## config.mk

```make
export PLATFORM = asap7
export DESIGN_NAME = fetch_stage
export DESIGN_NICKNAME = d
export VERILOG_FILES = /design/src/rtl/fetch_stage.sv
export SDC_FILE = /design/constraint.sdc
export NUM_CORES = 1
export LEC_CHECK = 0
export ABC_AREA = 1
export BUFFER_PORTS_ARGS = -buffer_cell BUFx2_ASAP7_75t_R
export CAP_MARGIN = 25
export CORE_UTILIZATION = 35
export CORNER = TC
export DETAILED_ROUTE_END_ITERATION = 10
export GPL_TIMING_DRIVEN = 1
export SLEW_MARGIN = 20
export SYNTH_ARGS = -nofsm -noshare
export SYNTH_HDL_FRONTEND = slang
export SYNTH_SLANG_ARGS = --single-unit
```

## constraint.sdc

```tcl
# times in ps, capacitances in fF
create_clock -name clk -period 355 [get_ports clk]
set_input_delay 17.75 -clock clk [delete_from_list [all_inputs] [get_ports clk]]
set_output_delay 17.75 -clock clk [all_outputs]
set_load 1 [all_outputs]
```

## src/rtl/fetch_stage.sv

```systemverilog
// Instruction fetch stage: owns the PC, drives a 1-cycle synchronous instruction
// memory and buffers fetched words in a 2-entry FIFO toward decode.
module fetch_stage #(
    parameter logic [31:0] RESET_PC = 32'h0000_3000
) (
    input  logic        clk,
    input  logic        reset,
    output logic        imem_req,
    output logic [31:0] imem_addr,
    input  logic [31:0] imem_rdata,
    input  logic        redirect_valid,
    input  logic [31:0] redirect_pc,
    output logic        id_valid,
    input  logic        id_ready,
    output logic [31:0] id_instr,
    output logic [31:0] id_pc,
    output logic [31:0] id_pc4
);

    logic [31:0] pc;
    logic [31:0] inflight_pc;
    logic        inflight;
    logic [31:0] buf_instr [2];
    logic [31:0] buf_pc    [2];
    logic        rd_ptr;
    logic        wr_ptr;
    logic [1:0]  count;

    logic        pop;
    logic        push;
    logic        issue;
    logic [2:0]  occupancy;

    always_comb begin
        id_valid  = (count != 2'd0) & ~redirect_valid;
        pop       = id_valid & id_ready;
        push      = inflight & ~redirect_valid;
        // Slots committed once this cycle settles: buffered + in flight - leaving.
        occupancy = {1'b0, count} + {2'b00, inflight} - {2'b00, pop};
        issue     = reset & ~redirect_valid & (occupancy < 3'd2);
        imem_req  = issue;
        imem_addr = pc;
        id_instr  = buf_instr[rd_ptr];
        id_pc     = buf_pc[rd_ptr];
        id_pc4    = buf_pc[rd_ptr] + 32'd4;
    end

    always_ff @(posedge clk or negedge reset) begin
        if (!reset) begin
            pc          <= RESET_PC;
            inflight    <= 1'b0;
            inflight_pc <= '0;
            rd_ptr      <= 1'b0;
            wr_ptr      <= 1'b0;
            count       <= '0;
            for (int unsigned i = 0; i < 2; i++) begin
                buf_instr[i] <= '0;
                buf_pc[i]    <= '0;
            end
        end else if (redirect_valid) begin
            pc       <= redirect_pc & ~32'd3;
            inflight <= 1'b0;
            rd_ptr   <= 1'b0;
            wr_ptr   <= 1'b0;
            count    <= '0;
        end else begin
            inflight <= issue;
            if (issue) begin
                inflight_pc <= pc;
                pc          <= pc + 32'd4;
            end
            if (push) begin
                buf_instr[wr_ptr] <= imem_rdata;
                buf_pc[wr_ptr]    <= inflight_pc;
                wr_ptr            <= ~wr_ptr;
            end
            if (pop) begin
                rd_ptr <= ~rd_ptr;
            end
            count <= count + {1'b0, push} - {1'b0, pop};
        end
    end

endmodule

```

==> results.cfg <==
[run_status]
run_status = complete, but fails checks
violated_checks = negative setup slack

[route]
wl_m2_mm = 1.552
routed-wl-m4_um = 307
total_number_of_vias = 12591
m3_wirelength_from_detailed_routing_mm = 1.800
totalWireLength_mm = 3.778
dr_wl_cell_um = 1.842
firstDrtPassIters = 4
drt-initial-drc-count = 234
post_drt_via_cell_ratio = 6.139
drc_errors = 0
detail-route-antenna-nets = 0

[cells_and_area]
seqCellArea_um2 = 71.65
finish.utilization = 0.4800
n_fill_cell = 2461
diodes = 0
final_net_count = 1947
multi_input_area_um2 = 87.35
finalInstanceArea_um2 = 226.7
fraction_of_layout_cells_with_a_size_suffix_above_1 = 0.3982
area_delta_synth_final_pct = 34.84

[power_and_ir_drop]
power.density_cell_area_mw_per_mm2 = 12030
cellLeakagePower_nw = 166.5
combinationalPowerShare = 0.425
seq_power_share = 0.349
vdd_drop_max_mv = 5.960
p_int_mw = 1.744
power_frac_clock = 0.227
power.switching_fraction = 0.3606
net-switching-power_mw = 0.9836

[logic_synthesis]
yosys_most_used_dff = DFFASRHQNx1
synth_top_cells_by_count = NAND2x1 (212), DFFASRHQNx1 (189), NOR2x1 (189)
yosys-top-cells-area = DFFASRHQNx1 (43%), NAND2x1 (11%), NOR2x1 (9.8%)
yosysWarningCount = 1
netlist_instances = 1252
post-synth-top-area-cell = DFFASRHQNx1
yosys.cell_types.count = 34
syn_area_um2 = 168.2
yosys.cell_count.top_type = NAND2x1
yosys_register_bits = 189
synth.avg_cell_area_um2 = 0.1343
sequential_share_of_the_synthesized_area = 0.4261
synth_async_sr_flop_share = 1.000
netlist.area_leader.share = 0.4261

[die]
fp.coreArea_um2 = 472.4
placementRows = 80
die-height_um = 23.92
design.die.area_um2 = 572.1
fp.dieW_um = 23.92
initial_utilization = 0.3560
pin_count = 198

[cts]
cts_tree = built
clk_root_buffer_cell = BUFx8
clock_tree.buffer_depth = 2
worstSkewPairLatency_ps = 81
cts-buffers-inserted = 17
htreeDepth = 4
tritoncts_num_sinks = 189
clkSlewWorstSetupHoldPaths_ps = 16

[setup_path]
worst_setup_path_end_kind = output port
startpoint_type = register
cp_max_fo = 7
timing.rr.start = imem_addr[4]$_DFFE_PN0P_
r2r_setup_slack_ps = 39
rr_endpoint = imem_addr[19]$_DFFE_PN0P_
setup.worst_path.class = reg -> out
r2r.worst_path.cells = 8
timing.critical_path.required_ps = 337
timing.critical_path.arrival_ps = 391

[global_route]
globalRoutem4Util = 0.01874
top_usage_layer = M2
grt_util_m3 = 0.1601
grt-ovfl-total = 0
maximum_number_of_pins_on_one_net_before_global_route_repair = 66
grt_pass1_wl_mm = 5.953
grtUsagem2 = 0.1995
grt_util_all_layers = 0.08128
grt_pass1_vias = 11899

[min_path]
worstHoldEndpoint = imem_addr[6]$_DFFE_PN0P_
worst_hold_path.num_cells = 6
min-delay-path-class = in -> reg
timing.hold.worst.start = redirect_pc[6]

[sta]
worstMarginPinSlew_ps = 211.2
max_slew_violation_total_from_the_final_report = 0
peak_freq_mhz = 2444
worst_slew_margin_rel = 0.3402
fin_worst_skew_ps = 7.201
timing.final.hold_violations = 0
grt_setup_unrepaired = yes
post-route-worst-setup-slack_ps = -54.24
finalWorstPathRequiredPeriod_ps = 409.2
final-setup-viol-count = 53
final.hold.worst_slack_ps = 3.713
fin_crit_sh = 1.153

[job]
timing.max_cap.violations = 0

[placement]
count_of_port_buffers_added_during_placement = 189
finalWeightedCongestion = 0.5345
detailed_place.area_um2 = 194.3
dp.final_hpwl_mm = 2.680
-- layout by cell type (no fill, tap or decap), types with 44 or more instances in the layout --
cell type,instances
BUFx2,338
DFFASRHQNx1,189
TIEHIx1,189
NAND2x1,185
NOR2x1,154
INVx1,126
BUFx3,119
AO21x1,102
OAI21x1,94
OA21x2,61
NOR2x2,44
-- metal layers --
layer	part of all wire	vias up
M7	0	-
M6	0	0
M5	0.031	0
M4	0.081	119
M3	0.48	592
M2	0.41	6919
M1	-	4961
-- flip-flops by register name (all words and copies together) (netlist names) --
name / flops
buf_instr: 64
buf_pc: 60
imem_addr: 30
inflight_pc: 30
count: 2
inflight: 1
rd_ptr: 1
wr_ptr: 1
-- worst max-delay path: stages (launching register included) --
cell	delay, ps
DFFASRHQNx1	60
BUFx6f	32
BUFx4f	29
NAND2x1	18
OAI21x1	25
NOR2x2	27
AND2x2	27
AND3x2	37
AND2x2	24
NOR2x1	10
BUFx2	20
-- final cells by class --
class	instances	area share
clock inverters	14	0.007845
inverters	142	0.02881
tie cells	195	0.03762
well taps	160	0.02058
clock buffers	17	0.02341
repair buffers	490	0.1805
flip-flops and latches	189	0.3160
multi-input cells	844	0.3852
-- per-stage QoR --
| step | instances | setup WS [ps] | TNS, ps | total power, mW |
|---|---|---|---|---|
| after floorplan | 1445 | 37.44 | 0 | 1.637 |
| after global placement | 1780 | 2.370 | 0 | 1.918 |
| after detailed placement | 1780 | 0.07122 | 0 | 1.926 |
| after CTS | 2034 | -56.71 | -1227 | 2.665 |
| after global routing | 2051 | -73.29 | -2162 | 2.836 |
| final | 2051 | -54.24 | -1380 | 2.727 |
-- power groups by stage --
stage          logic (mW)  clock network (mW)  registers [mW]
6_report             1.16               0.619           0.951
3_5_place_dp        0.978                   0           0.947
5_1_grt              1.23               0.647           0.964
3_3_place_gp        0.973                   0           0.945
2_1_floorplan       0.709                   0           0.928
4_1_cts              1.10               0.629           0.939
-- cells by family (layout without fill, tap and decap cells) --
kind of cell,count (synthesis),in the layout,share of synthesized area
and+or+nand+nor,514,514,0.2801
other,2,195,0.0005202
DFF,189,189,0.4261
AOI/OAI and AO/OA,299,299,0.1854
xor gates and xnor gates,31,31,0.02974
buffers and inverters,217,663,0.07821
-- how the worst max path moves through the flow --
stage          cells past startpoint  slack [ps]          startpoint    endpoint
2_1_floorplan                     10          37  rd_ptr$_DFFE_PN0P_  id_pc4[21]
3_3_place_gp                      10           2  rd_ptr$_DFFE_PN0P_  id_pc4[17]
3_5_place_dp                      10        0.07  rd_ptr$_DFFE_PN0P_  id_pc4[17]
4_1_cts                           13         -57  rd_ptr$_DFFE_PN0P_  id_pc4[24]
5_1_grt                           13         -73  rd_ptr$_DFFE_PN0P_  id_pc4[21]
6_report                          10         -54  rd_ptr$_DFFE_PN0P_  id_pc4[28]
-- what timing repair did --
| item | 4_1_cts | 5_1_grt |
|---|---|---|
| gates resized for setup | 82 | 93 |
| endpoints found under the hold margin | 169 | 0 |
| endpoints found under the setup margin | 63 | 60 |
| gates cloned | 3 | 2 |
| hold buffers | 198 | 0 |
| setup buffers | 22 | 16 |
| pin swaps | 40 | 42 |
Power figures use the tool's default switching activity.
